--- src/rtl/mole_round_controller_pkg.sv ---
// Shared definitions for the whack-a-mole round controller: FSM states,
// default constants, LFSR taps and the mole index reduction helper.
package mole_round_controller_pkg;

  typedef enum logic [2:0] {
    S_IDLE   = 3'd0,
    S_SPAWN  = 3'd1,
    S_ACTIVE = 3'd2,
    S_HIT    = 3'd3,
    S_WAIT   = 3'd4,
    S_MISS   = 3'd5,
    S_OVER   = 3'd6
  } state_t;

  localparam int          DEF_START_VAL = 5;
  localparam logic [15:0] DEF_LFSR_SEED = 16'hACE1;

  // Bit positions of the polynomial taps 16,14,13,11 in a [15:0] register
  localparam int LFSR_TAP_A = 15;
  localparam int LFSR_TAP_B = 13;
  localparam int LFSR_TAP_C = 12;
  localparam int LFSR_TAP_D = 10;

  // Low nibble reduced modulo the mole count by repeated subtraction
  function automatic logic [3:0] mole_index(input logic [15:0] lfsr, input int unsigned numMoles);
    logic [4:0] rem;
    rem = {1'b0, lfsr[3:0]};
    for (int i = 0; i < 16; i++) begin
      if (rem >= numMoles[4:0]) rem = rem - numMoles[4:0];
    end
    return rem[3:0];
  endfunction

endpackage

--- src/rtl/mole_round_controller_if.sv ---
// Game bus between the countdown/button side and the round controller;
// the controller sits on the slave modport.
interface mole_round_controller_if #(
  parameter int COUNT_W   = 32,
  parameter int NUM_MOLES = 4,
  parameter int SCORE_W   = 8
);
  logic [COUNT_W-1:0]   count_in;
  logic                 start;
  logic [NUM_MOLES-1:0] btn;
  logic [NUM_MOLES-1:0] mole_led;
  logic [SCORE_W-1:0]   score;
  logic [SCORE_W-1:0]   misses;
  logic [SCORE_W-1:0]   round_num;
  logic                 busy;
  logic                 game_over;

  modport master (
    output count_in, start, btn,
    input  mole_led, score, misses, round_num, busy, game_over
  );

  modport slave (
    input  count_in, start, btn,
    output mole_led, score, misses, round_num, busy, game_over
  );
endinterface

--- src/rtl/mole_round_controller_lfsr16.sv ---
// 16-bit Fibonacci LFSR (taps 16,14,13,11) with synchronous active-low
// reset to a loadable seed; shared by randomised game blocks.
module lfsr16
  import mole_round_controller_pkg::*;
(
  input  logic        clk,
  input  logic        reset,
  input  logic        en,
  input  logic [15:0] seed,
  output logic [15:0] q
);

  logic [15:0] r_q;
  logic        w_feedback;

  assign w_feedback = r_q[LFSR_TAP_A] ^ r_q[LFSR_TAP_B] ^ r_q[LFSR_TAP_C] ^ r_q[LFSR_TAP_D];
  assign q = r_q;

  always_ff @(posedge clk) begin
    if (!reset) begin
      r_q <= seed;
    end else if (en) begin
      r_q <= {r_q[14:0], w_feedback};
    end
  end

endmodule

--- src/rtl/mole_round_controller.sv ---
// Whack-a-mole round sequencer: uses countdown wraps as round boundaries,
// spawns an LFSR-chosen mole each round and tracks hits, misses and rounds.
module mole_round_controller
  import mole_round_controller_pkg::*;
#(
  parameter int          COUNT_W    = 32,
  parameter int          START_VAL  = DEF_START_VAL,
  parameter int          NUM_MOLES  = 4,
  parameter int          NUM_ROUNDS = 10,
  parameter int          MAX_MISSES = 3,
  parameter int          SCORE_W    = 8,
  parameter logic [15:0] LFSR_SEED  = DEF_LFSR_SEED
) (
  input logic clk,
  input logic reset,
  mole_round_controller_if.slave bus
);

  state_t               r_state;
  logic [COUNT_W-1:0]   r_count_q;
  logic [NUM_MOLES-1:0] r_btn_q;
  logic [NUM_MOLES-1:0] r_mole_led;
  logic [SCORE_W-1:0]   r_score;
  logic [SCORE_W-1:0]   r_misses;
  logic [SCORE_W-1:0]   r_round_num;
  logic                 r_busy;
  logic                 r_game_over;

  logic [15:0]          w_lfsr;
  logic                 w_wrap;
  logic [NUM_MOLES-1:0] w_edge;
  logic                 w_hit;
  logic [NUM_MOLES-1:0] w_onehot;
  logic                 w_last_round;

  lfsr16 u_lfsr (
    .clk   (clk),
    .reset (reset),
    .en    (1'b1),
    .seed  (LFSR_SEED),
    .q     (w_lfsr)
  );

  assign w_wrap       = (r_count_q == COUNT_W'(1)) && (bus.count_in == COUNT_W'(START_VAL));
  assign w_edge       = bus.btn & ~r_btn_q;
  // The displayed LED is one-hot of the latched index, so masking edges with it selects edge[index]
  assign w_hit        = |(w_edge & r_mole_led);
  assign w_onehot     = NUM_MOLES'(1) << mole_index(w_lfsr, NUM_MOLES);
  assign w_last_round = (r_round_num == SCORE_W'(NUM_ROUNDS));

  assign bus.mole_led  = r_mole_led;
  assign bus.score     = r_score;
  assign bus.misses    = r_misses;
  assign bus.round_num = r_round_num;
  assign bus.busy      = r_busy;
  assign bus.game_over = r_game_over;

  always_ff @(posedge clk) begin
    if (!reset) begin
      r_count_q <= COUNT_W'(START_VAL);
      r_btn_q   <= '0;
    end else begin
      r_count_q <= bus.count_in;
      r_btn_q   <= bus.btn;
    end
  end

  always_ff @(posedge clk) begin
    if (!reset) begin
      r_state     <= S_IDLE;
      r_mole_led  <= '0;
      r_score     <= '0;
      r_misses    <= '0;
      r_round_num <= '0;
      r_busy      <= 1'b0;
      r_game_over <= 1'b0;
    end else begin
      case (r_state)
        S_IDLE, S_OVER: begin
          if (bus.start) begin
            r_score     <= '0;
            r_misses    <= '0;
            r_round_num <= '0;
            r_busy      <= 1'b1;
            r_game_over <= 1'b0;
            r_state     <= S_SPAWN;
          end
        end
        S_SPAWN: begin
          r_mole_led  <= w_onehot;
          r_round_num <= r_round_num + SCORE_W'(1);
          r_state     <= S_ACTIVE;
        end
        S_ACTIVE: begin
          if (w_hit) r_state <= S_HIT;
          else if (w_wrap) r_state <= S_MISS;
        end
        S_HIT: begin
          if (r_score != '1) r_score <= r_score + SCORE_W'(1);
          r_mole_led <= '0;
          r_state    <= S_WAIT;
        end
        S_WAIT: begin
          if (w_wrap) begin
            if (w_last_round) begin
              r_busy      <= 1'b0;
              r_game_over <= 1'b1;
              r_state     <= S_OVER;
            end else begin
              r_state <= S_SPAWN;
            end
          end
        end
        S_MISS: begin
          r_misses   <= r_misses + SCORE_W'(1);
          r_mole_led <= '0;
          // The wrap that caused the miss already marks the next round boundary
          if ((r_misses + SCORE_W'(1) == SCORE_W'(MAX_MISSES)) || w_last_round) begin
            r_busy      <= 1'b0;
            r_game_over <= 1'b1;
            r_state     <= S_OVER;
          end else begin
            r_state <= S_SPAWN;
          end
        end
        default: r_state <= S_IDLE;
      endcase
    end
  end

endmodule

--- src/flat_wrapper.sv ---
// flat-port wrapper written by rule: the top's interface ports become plain ports
module mole_round_controller_flat import mole_round_controller_pkg::*;
#(
  parameter int          COUNT_W    = 32,
  parameter int          START_VAL  = DEF_START_VAL,
  parameter int          NUM_MOLES  = 4,
  parameter int          NUM_ROUNDS = 10,
  parameter int          MAX_MISSES = 3,
  parameter int          SCORE_W    = 8,
  parameter logic [15:0] LFSR_SEED  = DEF_LFSR_SEED
)
  (clk, reset, bus_count_in, bus_start, bus_btn, bus_mole_led, bus_score, bus_misses, bus_round_num, bus_busy, bus_game_over);
  mole_round_controller_if #(.COUNT_W(COUNT_W), .NUM_MOLES(NUM_MOLES), .SCORE_W(SCORE_W)) bus_i ();
  input logic clk;
  input logic reset;
  input wire logic [$bits(bus_i.count_in)-1:0] bus_count_in;
  input wire logic [$bits(bus_i.start)-1:0] bus_start;
  input wire logic [$bits(bus_i.btn)-1:0] bus_btn;
  output wire logic [$bits(bus_i.mole_led)-1:0] bus_mole_led;
  output wire logic [$bits(bus_i.score)-1:0] bus_score;
  output wire logic [$bits(bus_i.misses)-1:0] bus_misses;
  output wire logic [$bits(bus_i.round_num)-1:0] bus_round_num;
  output wire logic [$bits(bus_i.busy)-1:0] bus_busy;
  output wire logic [$bits(bus_i.game_over)-1:0] bus_game_over;
  assign bus_i.count_in = bus_count_in;
  assign bus_i.start = bus_start;
  assign bus_i.btn = bus_btn;
  assign bus_mole_led = bus_i.mole_led;
  assign bus_score = bus_i.score;
  assign bus_misses = bus_i.misses;
  assign bus_round_num = bus_i.round_num;
  assign bus_busy = bus_i.busy;
  assign bus_game_over = bus_i.game_over;
  mole_round_controller #(.COUNT_W(COUNT_W), .START_VAL(START_VAL), .NUM_MOLES(NUM_MOLES), .NUM_ROUNDS(NUM_ROUNDS), .MAX_MISSES(MAX_MISSES), .SCORE_W(SCORE_W), .LFSR_SEED(LFSR_SEED)) u_core (.clk(clk), .reset(reset), .bus(bus_i));
endmodule
--- config.mk ---
export PLATFORM = ihp-sg13g2
export DESIGN_NAME = mole_round_controller_flat
export DESIGN_NICKNAME = d
export VERILOG_FILES = /design/src/rtl/mole_round_controller_pkg.sv /design/src/rtl/mole_round_controller_if.sv /design/src/rtl/mole_round_controller_lfsr16.sv /design/src/rtl/mole_round_controller.sv /design/src/flat_wrapper.sv
export SDC_FILE = /design/constraint.sdc
export NUM_CORES = 1
export LEC_CHECK = 0
export BUFFER_PORTS_ARGS = -buffer_cell sg13g2_buf_4
export CAP_MARGIN = 20
export CORE_ASPECT_RATIO = 2
export CORE_MARGIN = 20
export CORE_UTILIZATION = 50
export DETAILED_ROUTE_END_ITERATION = 8
export PLACE_DENSITY = 0.85
export SLEW_MARGIN = 20
export SYNTH_ARGS = -nofsm -noshare
export SYNTH_HDL_FRONTEND = slang
export SYNTH_SLANG_ARGS = --single-unit
--- constraint.sdc ---
create_clock -name clk -period 1.45 [get_ports clk]
set_clock_uncertainty 0.2 [all_clocks]
set_input_delay 0.29 -clock clk [delete_from_list [all_inputs] [get_ports clk]]
set_output_delay 0.29 -clock clk [all_outputs]
set_load 0.005 [all_outputs]
# Yosys cells after proc, flatten, opt, wreduce, memory -nomap -nowiden
# Cells that the tools add are included.
dict set report totals {
  elab_cells 124
  inputBits 39
  regBits 85
  output_inout_bits 30
}
dict set report op_classes {
  n_shift 1
  n_bitwise 6
  addsub 19
  reduce_logical 16
  eq_ne 17
  magnitude_cmp 16
  n_mux 39
}
# cell n
set op_table {}
lappend op_table {{5-bit by 3-bit >= comparator with 1-bit output (second input constant)} 15}
lappend op_table {{5-bit 2-to-1 mux} 15}
lappend op_table {{5-bit by 3-bit subtractor with 5-bit output (second input constant)} 14}
lappend op_table {{8-bit case mux with 2 select lines} 3}
lappend op_table {{32-bit by 1-bit == test with 1-bit output (second input constant)} 1}
lappend op_table {{32-bit by 3-bit == test with 1-bit output (second input constant)} 1}
lappend op_table {{8-bit by 1-bit adder with 8-bit output (second input constant)} 3}
lappend op_table {{3-bit 2-to-1 mux} 6}
lappend op_table {{3-bit case mux with 6 select lines} 1}
lappend op_table {{8-bit 2-to-1 mux} 2}
lappend op_table {{3-bit == test (second input constant)} 3}
lappend op_table {{4-bit AND} 2}
lappend op_table {{8-bit by 2-bit == test with 1-bit output (second input constant)} 1}
lappend op_table {{8-bit by 4-bit == test with 1-bit output (second input constant)} 1}
lappend op_table {{1-bit 2-to-1 mux} 8}
lappend op_table {{2-bit by 1-bit inequality test with 1-bit output (second input constant)} 4}
lappend op_table {{8-bit inequality test (second input constant)} 1}
lappend op_table {{4-bit case mux with 2 select lines} 1}
lappend op_table {{2-bit nonzero test} 4}
lappend op_table {{3-bit by 2-bit == test with 1-bit output (second input constant)} 2}
lappend op_table {{1-bit case mux with 3 select lines} 2}
lappend op_table {{3-bit AND reduction} 2}
lappend op_table {{5-bit AND reduction} 1}
lappend op_table {{4-bit by 3-bit subtractor with 5-bit output (second input constant)} 1}
lappend op_table {{16 further kinds} 20}

# Logic depth before layout (Yosys ltp)
# Gate-level depths: netlist of the first run.
dict set report depth {
  depth_word 34
  mapped_depth 9
  depth_no_buf 7
}

# Modules after synthesis
# From an unflattened synthesis of the first run, not the netlist that was laid out.
dict set report hier_totals {
  hier_cells 439
  area_unflattened_um2 7714.3
}
# mod cells_per_inst seq_area_each_um2 area_per_inst_um2 n_inst
set modules_own_cells {}
lappend modules_own_cells {mole_round_controller 347 3380.2 6059.6 1}
lappend modules_own_cells {lfsr16 92 783.8 1654.7 1}

# Worst setup path before layout of the first run
# No wires, ideal clock.
dict set report synth_path {
  path_type {input to register}
  from {input bus_count_in[13]}
  to {register u_core.r_state[2]}
  setup_time_ns 0.118
  setup_slack_ns 0.021
  path_buffers 0
  arrival_time_ns 1.111
  path_stages 6
  t_required_ns 1.132
  path_cell_list {nor4_2 -> nand4_1 -> or4_1 -> o21ai_1 -> nand4_1 -> and4_1}
}
dict set report synth_via {
  elab_chain_len 4
  word_cells_on_any_way 5
  cone_classes {eq/ne (3); reduce/logical (2)}
}
# item line
set synth_rtl {}
lappend synth_rtl {{start, declared} flat_wrapper.sv:16} ;# input wire logic [$bits(bus_i.count_in)-1:0] bus_count_in;
lappend synth_rtl {{32-bit by 3-bit == test with 1-bit output (*)} mole_round_controller.sv:44} ;# assign w_wrap = (r_count_q == COUNT_W'(1)) && (bus.count_in == COUNT_W'(START_VAL));
lappend synth_rtl {{1-bit logical AND (*)} mole_round_controller.sv:44}
lappend synth_rtl {{3-bit by 1-bit inequality test with 1-bit output (no source line) or 2-bit by 1-bit inequality test with 1-bit output (tied branches)} n/a}
lappend synth_rtl {{3-bit AND reduction (no source line) (*)} n/a}
lappend synth_rtl {{end signal, assigned} mole_round_controller.sv:70} ;# r_state <= S_IDLE;
lappend synth_rtl {{end signal, assigned} mole_round_controller.sv:86} ;# r_state <= S_SPAWN;
lappend synth_rtl {{end signal, assigned} mole_round_controller.sv:92} ;# r_state <= S_ACTIVE;
lappend synth_rtl {{end, declared} mole_round_controller.sv:19} ;# state_t r_state;
# Every way passes the cells marked *; elsewhere a longest branch is shown, timed or not.
# A chain may end at the register's enable or synchronous reset.

# Worst setup path in the final report of the first run
dict set report layout_path {
  from {register u_core.r_count_q[19]}
  to {register u_core.r_state[2]}
}
dict set report layout_via {
  elab_chain_len 4
  word_cells_on_any_way 5
  cone_classes {eq/ne (3); reduce/logical (2)}
}
# item line
set layout_rtl {}
lappend layout_rtl {{start, declared} mole_round_controller.sv:20} ;# logic [COUNT_W-1:0] r_count_q;
lappend layout_rtl {{start signal, assigned} mole_round_controller.sv:60} ;# r_count_q <= COUNT_W'(START_VAL);
lappend layout_rtl {{start signal, assigned} mole_round_controller.sv:63} ;# r_count_q <= bus.count_in;
lappend layout_rtl {{32-bit by 1-bit == test with 1-bit output (*)} mole_round_controller.sv:44}
lappend layout_rtl {{1-bit logical AND (*)} mole_round_controller.sv:44}
lappend layout_rtl {{3-bit by 1-bit inequality test with 1-bit output (no source line) or 2-bit by 1-bit inequality test with 1-bit output (tied branches)} n/a}
lappend layout_rtl {{3-bit AND reduction (no source line) (*)} n/a}
# Marks and branches as above.

==> results.md, run 1 <==
- Placer Congestion: approximately 0.54
- Drt via density: 5.34
- FMAX: ~0.65 GHz
- First-pass GRT wire length: 22,600 µm
- TritonCTS sink count: 85
- Area Growth Syn to Fin: 47.0%
- Critical path buffers and inverters: 0
- Cell taking the most area after synthesis: dfrbpq_1
- Die H: approximately 200 µm
- WL/cell: between 20 and 25 µm
- Clock buffer depth: 2
- Period utilization: 1.07
- TritonCTS buffer count: 17
- Worst skew pair latency: roughly 0.3 ns
- Worst Setup Slack, final: -0.0964 ns
- Distinct cells, synth: 32
- CP delay by family, top: simple AND/OR/NAND/NOR gates
- Routed vias: about 3,300
- CP Data Required Time: 1.43 ns
- Worst-margin pin slew: approximately 0.21 ns
- Vias in the first global route: around 3,200
- Net Sw Frac: 0.192
- Root cell of the clock tree: buf_8
- Top cells by area, synth: dfrbpq_1 61%, and2_1 7.3%, nor2_1 3.2%
- Int Power: ~5.4 mW
- Yosys top cell area share: 0.608
- Clock power frac: 0.361
- Initial antenna violation count: 0
- Placement Rows: 43
- Initial Utilization: 0.510
- Worst Setup Start Kind: flop
- Placeable core region: 13,400 µm²
- Max VDD drop: about 0.0047 V
- Antenna-violating nets left: 0
- Post-Syn Instances: between 300 and 400
- Final hold violation count: 0
- Total track usage: 0.0840
- Top_reg_cell synth: dfrbpq_1
- Critical path's most frequent cell: nand4_1
- Die area: 25,200 µm²
- CP Class: reg2reg
- Warnings from Yosys: 1
- CP Cell Sequence: nor4_1 -> nand4_1 -> or4_1 -> o21ai_1 -> nand4_1 -> and4_1
- CP max FO: 4
- Tapcells: 0
- Placed Cells incl. Taps: about 550
- Logic pwr share: 0.128
- Worst Hold Class: in2reg
- Share of layout cells above drive strength 1: 0.192
- Metal4 WL: 539 µm
- Slowest CP cell: or4_1
- Clock transition at the registers of the reported paths: 0.03 ns
- ANT cells: 0
- DRT Wirelength: roughly 15,000 µm
- Drt pass-1 iters: 4
- Final setup vio count: 3
- Synth cell count leaders: 85 x dfrbpq_1, 55 x and2_1, 30 x nor2_1
- RSZ-0062 raised after global routing: true
- Final TNS setup: -0.248 ns
- Non-Filler Instances: 615
- Hpwl dp: roughly 11,000 µm
- Relative slew slack: 0.914
- Sequential fraction of the synthesis area: 0.608
- Pins over their fanout limit: 1
- H-tree Lvls: 4
- Fin nets: around 650
- Status: finished with violations
- Reg power frac: 0.510
- Cell with the most instances after synthesis: dfrbpq_1
- Slowest Stage Delay on Critical Path: ~0.3 ns
- Fin crit period: roughly 1.5 ns
- Wl on Metal2: about 9500 µm
- Initial DRC Count: between 150 and 200
- Port Buffers: slightly below 70
- Failing checks: max-fanout violations, negative setup slack
- CTS tree: built
- Max-cap violations: 0
- Syn avg cell area: around 19 µm²
- Psw: about 1.3 mW
- Total gr overflow: 0
- Pin count of the biggest net entering global routing: 17
- Total I/O pin count: around 70
- Synthesized area: just under 7000 µm²
- Power per cell area: roughly 670 nW/µm²
- WP data arrival: 1.52 ns
- Drt drc: 0
- Post-synthesis register bit count: 85
- Final count of pins violating max slew: 0
- Crit path capture type: flop
- Die W: 123 µm
- Pre-CTS setup slack: -0.300 ns
- Lkg Pwr: between 300 and 400 nW
- Metal3 WL post-DR: 4890 µm
- Max Used Layer: Metal5
logic make-up after synthesis:
| family | synth area share |
|---|---|
| AND/OR/NAND/NOR | 0.267 |
| other | 0.00106 |
| AO/OA/AOI/OAI | 0.0699 |
| buffers and inverters | 0.0307 |
| XOR/XNOR | 0.0233 |
| flip-flops | 0.608 |
final timing paths:
kind | startpoint | slack, ns | cells past startpoint | end
setup / recovery | u_core.r_count_q[19] | -0.1 | 6 | u_core.r_state[2]
hold / removal | bus_count_in[11] | 0.02 | 3 | u_core.r_count_q[11]
setup reg to reg | u_core.r_count_q[19] | -0.1 | 6 | u_core.r_state[2]
hold reg to reg | u_core.u_lfsr.q[8] | 0.06 | 1 | u_core.u_lfsr.q[9]
layer usage:
layer   vias up  GRT usage
Metal4        5    0.00341
Metal5        -          0
Metal2     1478      0.262
Metal3       84     0.0951
Metal1     1719          -
timing repair:
action,CTS,global route
hold buffers,24,2
pin swaps,10,9
endpoints found under the hold margin,24,2
resized for setup,6,9
endpoints found under the setup margin,5,25
gates cloned,0,0
setup buffers,1,8
sequential cells by signal, summed over array words and instances (netlist names):
name                  cells
u_core.bus.busy           1
u_core.bus.game_over      1
u_core.bus.misses         8
u_core.bus.mole_led       4
u_core.bus.round_num      8
u_core.bus.score          8
u_core.r_btn_q            4
u_core.r_count_q         32
u_core.r_state            3
u_core.u_lfsr.q          16
metrics by stage:
stage / hold WS (ns) / power (mW) / util / area, µm²
2_1_floorplan: 0.0490 / 3.92 / - / 7460
3_3_place_gp: 0.0547 / 4.14 / 0.648 / 8700
3_5_place_dp: 0.0569 / 4.18 / 0.648 / 8700
4_1_cts: 0.000984 / 6.67 / 0.741 / 9950
5_1_grt: 0.000900 / 6.93 / 0.750 / 10100
6_report: 0.0176 / 6.72 / 0.750 / 10100
worst reg2reg max path, stage delays in order (launching register included):
cell and delay (ns):
dfrbpq_1 0.17, nor4_1 0.20, nand4_1 0.17, or4_1 0.30, o21ai_1 0.15, nand4_1 0.13, and4_1 0.12
power groups by stage:
stage          Sequential [mW]  Clock (mW)  Combinational [mW]
6_report                  3.43        2.43               0.863
3_5_place_dp              3.45           0               0.728
4_1_cts                   3.43        2.45               0.795
3_3_place_gp              3.44           0               0.698
5_1_grt                   3.44        2.55               0.943
2_1_floorplan             3.41           0               0.506
layout by cell type (no fill, tap or decap), types with 8 or more instances in the layout:
| cell | Yosys | routed |
|---|---|---|
| nor2b_1 | 9 | 8 |
| nand4_1 | 8 | 8 |
| nor2_1 | 30 | 30 |
| buf_1 | 13 | 62 |
| o21ai_1 | 19 | 19 |
| dfrbpq_1 | 85 | 81 |
| nand3_1 | 8 | 8 |
| nor4_2 | 9 | 11 |
| tiehi | 1 | 85 |
| a22oi_1 | 8 | 8 |
| a21oi_1 | 20 | 18 |
| buf_4 | 2 | 69 |
| nand2_1 | 22 | 18 |
| and2_1 | 55 | 53 |
| dlygate4sd3_1 | 0 | 26 |
| nand2b_1 | 11 | 11 |
| buf_16 | 0 | 16 |
| inv_1 | 10 | 21 |
layout make-up:
class | instances | area, µm²
tie cells | 85 | 617
clock buffers | 17 | 749
fillers | 523 | 3350
multi-input cells | 248 | 2520
inverters | 10 | 54.4
flip-flops and latches | 85 | 4170
repair buffers | 159 | 1890
clock inverters | 11 | 59.9
No activity file was read; power rests on OpenSTA's default activity.
==> run 2: changes to the inputs <==
BUFFER_PORTS_ARGS = -buffer_cell sg13g2_buf_2   (was -buffer_cell sg13g2_buf_4)
GPL_TIMING_DRIVEN = 0   (was unset)
==> run 2 against run 1 <==
  * The run still ends with max-fanout violations, negative setup slack unresolved
  * Non-clock buffer count is 10 lower
  * Worst hold slack improved by 0.045 ns
  * Utilization shrank 1.9 points
  * Sequential share of layout area up 1.1 points
  * Setup slack worse by 0.068 ns
  * Clock power about the same
  * Sequential power about the same
  * Flip-flop and latch count unchanged
  * Combinational power up 9.3%
  * Maximum frequency is 4.2% lower
  * Critical path depth rose by 1
  * Final cell count down 1.6%
  * Highest routed layer is now Metal4
==> results.md, run 2 (synthesis results as in run 1) <==
- Status: finished with violations
- Failing checks: max-fanout violations, negative setup slack
- Post-route cell area: 9810 µm² (-2.5%)
- Initial DRC Count: 325 (+110%)
- Biggest register: u_core.r_count_q
- Relative slew slack: 0.891 (-0.0233)
- Root cell of the clock tree: buf_8
- Port Buffers: 67 (-1.5%)
- Worst Setup Start Kind: flop
- Worst hold margin: 0.0630 ns (+0.0453 ns)
- Routed vias: 3,338 (+1.6%)
- Initial antenna violation count: 0 (unchanged)
- Filler Cell Count: 558 (+6.7%)
- Clock transition at the registers of the reported paths: 0.03 ns (about the same)
- Total I/O pin count: 69 (unchanged)
- Most common cell after layout, fill and taps aside: tiehi
- Hpwl dp: 10,800 µm (+2.3%)
- Non-Filler Instances: 605 (-1.6%)
- Drt drc: 0 (unchanged)
- ANT cells: 0 (unchanged)
- Worst-margin pin slew: 0.273 ns (+0.0584 ns)
- TritonCTS sink count: 85 (unchanged)
- Drt via density: 5.52 (+3.3%)
- CTS tree: built
- FMAX: 0.619 GHz (-4.2%)
- FF/Latch Area: 4170 µm² (about the same)
- Placed Cells incl. Taps: 524 (-5.1%)
- CP Cell Sequence: nor4_2 -> nand4_1 -> or4_1 -> o21ai_1 -> buf_2 -> nand2_2 -> a21oi_2
- Area Growth Syn to Fin: 43.3%
- WP data arrival: 1.59 ns (+0.07 ns)
- Pin count of the biggest net entering global routing: 17 (unchanged)
- Max VDD drop: 0.0110 V (+140%)
- Crit path capture type: flop
- Placement Rows: 43 (unchanged)
- Placer Congestion: 0.540 (-0.33%)
- Total gr overflow: 0 (unchanged)
- Power per cell area: 691 nW/µm² (+3.5%)
- Slowest Stage Delay on Critical Path: 0.30 ns (about the same)
- Commonest cells after routing, fill and taps aside: 85 x tiehi, 80 x dfrbpq_1, 72 x buf_2, 55 x and2_1, 36 x dlygate4sd3_1
- Final TNS setup: -0.589 ns (-0.340 ns)
- TritonCTS buffer count: 17 (unchanged)
- CP Data Required Time: 1.42 ns (about the same)
- Tapcells: 0 (unchanged)
- RSZ-0062 raised after global routing: true
- Max-cap violations: 0 (unchanged)
- First-pass GRT wire length: 23,300 µm (+3.4%)
- Final setup vio count: 5 (+2)
- Worst skew pair latency: 0.29 ns (about the same)
- Drt pass-1 iters: 4 (unchanged)
- CP max FO: 4 (unchanged)
- Lkg Pwr: 309 nW (+2.6%)
- Total power: 6.78 mW (+0.86%)
- Die area: 25,200 µm² (unchanged)
- Vias in the first global route: 3,230 (+2.0%)
- Worst R2R Path Depth: 7 (+1)
- DRT Wirelength: 15,700 µm (+4.7%)
- Die H: 206 µm (unchanged)
- Final count of pins violating max slew: 0 (unchanged)
- Die W: 123 µm (unchanged)
- CP Class: reg2reg
- Post-DP Area: 8150 µm² (-6.3%)
- H-tree Lvls: 4 (unchanged)
- Slowest CP cell: or4_1
- Initial Utilization: 0.510 (unchanged)
- Period utilization: 1.11 (+0.0472)
- Multi-input gate area: 2530 µm² (+0.36%)
- Total track usage: 0.0861 (+0.00213)
- Placeable core region: 13,400 µm² (unchanged)
- Clock buffer depth: 2 (unchanged)
- Pre-CTS setup slack: -0.259 ns (+0.0419 ns)
- Pins over their fanout limit: 1 (unchanged)
- WL/cell: 25.9 µm (+6.5%)
- Antenna-violating nets left: 0 (unchanged)
- Final hold violation count: 0 (unchanged)
- Share of layout cells above drive strength 1: 0.210 (+0.0180)
- Largest register FFs: 32 (unchanged)
- Hold depth: 1 (-2)
- Fin nets: 635 (-1.6%)
- Fin crit period: 1.61 ns (+0.0684 ns)
- Worst Setup Slack, final: -0.165 ns (-0.0684 ns)
- Util after Layout: 0.731 (-0.0189)
- Worst Hold Class: reg2reg
-- run 2: area by class of cell --
cell class,count,area share
multi-input cells,248,0.258
repair buffers,134,0.149
clock buffers,17,0.0764
flip-flops and latches,85,0.425
plain buffers,15,0.0170
inverters,10,0.00573
tie cells,85,0.0629
clock inverters,11,0.00610
-- run 2: repair_timing --
action                     in CTS  in global routing
setup endpoints to repair      22                 26
hold buffers                   36                  0
resized for setup              15                 14
pin swaps                      11                 17
setup buffers                   3                 16
hold endpoints to repair       36                  0
-- run 2: per-layer routing --
metal,global-route usage,up-vias,wire length (µm)
Metal3,0.0983,103,5190
Metal1,-,1692,-
Metal5,0,-,0
Metal2,0.271,1543,9930
Metal4,0,0,583
-- run 2: worst max-delay path: cells and delay by family (launching register included) --
kind / cells / cell delay (ns)
compound gates: 2 / 0.23
flops: 1 / 0.19
simple gates: 4 / 0.74
buf+inv: 1 / 0.13
-- run 2: power by group --
part           internal [mW]  switching (mW)  total, mW
combinational          0.455           0.488      0.943
clock                   1.67           0.758       2.43
sequential              3.34          0.0671       3.41
-- run 2: final timing paths --
path / startpoint / to / slack (ns)
worst max-delay path: u_core.r_count_q[10] / u_core.r_state[1] / -0.16
worst min register to register: u_core.u_lfsr.q[3] / u_core.u_lfsr.q[4] / 0.06
worst max register to register: u_core.r_count_q[10] / u_core.r_state[1] / -0.16
worst min-delay path: u_core.u_lfsr.q[3] / u_core.u_lfsr.q[4] / 0.06
==> run 3: changes to the inputs <==
CORE_UTILIZATION = 51   (was 50)
CTS_BUF_LIST = sg13g2_buf_4 sg13g2_buf_8   (was unset)
PLACE_DENSITY = 0.87   (was 0.85)
==> run 3 against run 2 <==
  * The run still ends with max-fanout violations, negative setup slack unresolved
  * Largest cell class unchanged
  * Utilization down 4.4 points
  * Sequential power about the same
  * Clock power down 39%
  * Register-to-register slack better by 0.10 ns
  * Wire length down 13%
  * Power down 16%
  * Sequential share of layout area up 4.4 points
  * Critical path depth unchanged
  * Worst hold slack worse by 0.046 ns
  * Final cell count down 5.5%
  * Maximum frequency up 6.6%
  * Largest power group unchanged
==> results.md, run 3 (synthesis results as in run 1) <==
- Status: finished with violations
- Failing checks: max-fanout violations, negative setup slack
- Clock transition at the registers of the reported paths: 0.03 ns (about the same)
- TritonCTS sink count: 85 (unchanged)
- Total gr overflow: 0 (unchanged)
- Largest register FFs: 32 (unchanged)
- Initial DRC Count: 180 (-45%)
- Worst path depth: 7 (unchanged)
- Placement Rows: 42 (-2.3%)
- Total I/O pin count: 69 (unchanged)
- DRT Wirelength: 13,700 µm (-13%)
- CP Data Required Time: 1.36 ns (-0.06 ns)
- Slowest CP cell: or4_1
- Biggest register: u_core.r_count_q
- Max VDD drop: 0.00896 V (-18%)
- Slowest Stage Delay on Critical Path: 0.28 ns (-0.02 ns)
- H-tree Lvls: 4 (unchanged)
- Clock power frac: 0.259 (-0.099)
- Initial Utilization: 0.529 (+0.0183)
- Pre-CTS setup slack: -0.255 ns (+0.00360 ns)
- Worst Setup Start Kind: flop
- Total power: 5.72 mW (-16%)
- Share of layout cells above drive strength 1: 0.215 (+0.00512)
- Die area: 24,900 µm² (-1.5%)
- Filler Cell Count: 625 (+12%)
- WL/cell: 23.9 µm (-7.8%)
- Hpwl dp: 10,800 µm (about the same)
- Metal4 WL: 895 µm (+54%)
- Crit path capture type: flop
- Placed Cells incl. Taps: 524 (unchanged)
- Pins over their fanout limit: 1 (unchanged)
- TritonCTS buffer count: 17 (unchanged)
- CP max FO: 4 (unchanged)
- Fin nets: 602 (-5.2%)
- Final TNS setup: -0.127 ns (+0.462 ns)
- Power per cell area: 642 nW/µm² (-7.1%)
- Drt drc: 0 (unchanged)
- Placer Congestion: 0.527 (-2.4%)
- Worst Hold Class: in2reg
- Antenna-violating nets left: 0 (unchanged)
- Placeable core region: 13,000 µm² (-3.5%)
- Worst R2R Path Depth: 7 (unchanged)
- WP data arrival: 1.42 ns (-0.17 ns)
- Net Sw Frac: 0.195 (+0.00160)
- Tapcells: 0 (unchanged)
- Lkg Pwr: 304 nW (-1.6%)
- Reg power frac: 0.596 (+0.093)
- Logic pwr share: 0.145 (+0.006)
- Most common cell after layout, fill and taps aside: tiehi
- Int Power: 4.60 mW (-16%)
- CP Cell Sequence: nor4_2 -> nand4_1 -> or4_1 -> buf_1 -> nand2b_1 -> or3_1 -> and4_1
- Final setup vio count: 4 (-1)
- Initial antenna violation count: 0 (unchanged)
- Total track usage: 0.0771 (-0.00900)
- Drt pass-1 iters: 4 (unchanged)
- CTS tree: built
- Fin crit period: 1.51 ns (-0.100 ns)
- Die W: 122 µm (-0.66%)
- Wl on Metal2: 7910 µm (-20%)
- Hold depth: 2 (+1)
- Pin count of the biggest net entering global routing: 17 (unchanged)
- Max-cap violations: 0 (unchanged)
- First-pass GRT wire length: 20,200 µm (-13%)
- Final count of pins violating max slew: 0 (unchanged)
- Die H: 204 µm (-0.79%)
- Clock buffer depth: 2 (unchanged)
- Port Buffers: 67 (unchanged)
- Period utilization: 1.04 (-0.0690)
- Util after Layout: 0.687 (-0.0439)
- Commonest cells after routing, fill and taps aside: 85 x tiehi, 79 x dfrbpq_1, 71 x buf_2, 53 x and2_1, 36 x buf_1
- ANT cells: 0 (unchanged)
- Root cell of the clock tree: buf_8
- Final hold violation count: 0 (unchanged)
- FMAX: 0.660 GHz (+6.6%)
- Worst-margin pin slew: 0.270 ns (-0.00286 ns)
- Routed vias: 3,085 (-7.6%)
- CP delay by family, top: simple AND/OR/NAND/NOR gates
- Worst Setup Slack, final: -0.0648 ns (+0.100 ns)
- Metal3 WL post-DR: 4870 µm (-6.1%)
- Worst skew pair latency: 0.23 ns (-0.06 ns)
- Drt via density: 5.39 (-2.2%)
- Relative slew slack: 0.892 (+0.00114)
- Vias in the first global route: 2,926 (-9.4%)
- Non-Filler Instances: 572 (-5.5%)
- CP Class: reg2reg
- Area Growth Syn to Fin: 30.0%
- RSZ-0062 raised after global routing: true
- Critical path buffers and inverters: 1 (unchanged)
- Psw: 1.12 mW (-15%)
-- run 3: changes by cell type in the layout (fill, tap and decap cells not counted), sizes merged --
cell,delta
buf,-1
dlygate4sd3,-32
-- run 3: layout make-up --
type | count | area [µm²] | share of cell area
Timing Repair Buffer | 100 | 922 | 0.104
Buffer | 16 | 149 | 0.0167
Clock inverter | 11 | 59.9 | 0.00672
Tie cell | 85 | 617 | 0.0693
Clock buffer | 17 | 401 | 0.0450
Sequential cell | 85 | 4170 | 0.469
Inverter | 10 | 54.4 | 0.00611
Multi-Input combinational cell | 248 | 2530 | 0.284
-- run 3: final timing paths --
kind                             start                   to  slack, ns
hold / removal         bus_count_in[6]  u_core.r_count_q[6]       0.02
hold reg to reg    u_core.u_lfsr.q[11]  u_core.u_lfsr.q[12]       0.07
setup / recovery  u_core.r_count_q[18]    u_core.r_state[2]      -0.06
setup reg to reg  u_core.r_count_q[18]    u_core.r_state[2]      -0.06
-- run 3: per-stage QoR --
stage | cell area, µm² | hold slack, ns
2_1_floorplan | 7460 | 0.0490
3_5_place_dp | 8150 | 0.0583
3_3_place_gp | 8070 | 0.0545
6_report | 8910 | 0.0167
5_1_grt | 8910 | -0.00238
4_1_cts | 8750 | 0.00212
-- run 3: repair_timing --
| action | 4_1_cts | 5_1_grt |
|---|---|---|
| gates resized for setup | 11 | 12 |
| hold buffers | 1 | 3 |
| setup buffers | 9 | 8 |
| hold endpoints to repair | 1 | 3 |
| setup endpoints to repair | 24 | 25 |
| pin swaps | 13 | 13 |
-- run 3: metal layers --
metal / share of wire / vias to the layer above / track usage
Metal1: - / 1628 / -
Metal2: 0.58 / 1339 / 0.224
Metal4: 0.065 / 0 / 0.00240
Metal5: 0 / - / 0
Metal3: 0.36 / 118 / 0.0945
-- run 3: power groups by stage --
stage	Sequential [mW]	Combinational, mW	Clock (mW)
final	3.41	0.827	1.48
after global placement	3.43	0.682	0
after CTS	3.41	0.771	1.51
after global routing	3.42	0.909	1.61
after floorplan	3.41	0.506	0
after detailed placement	3.43	0.725	0
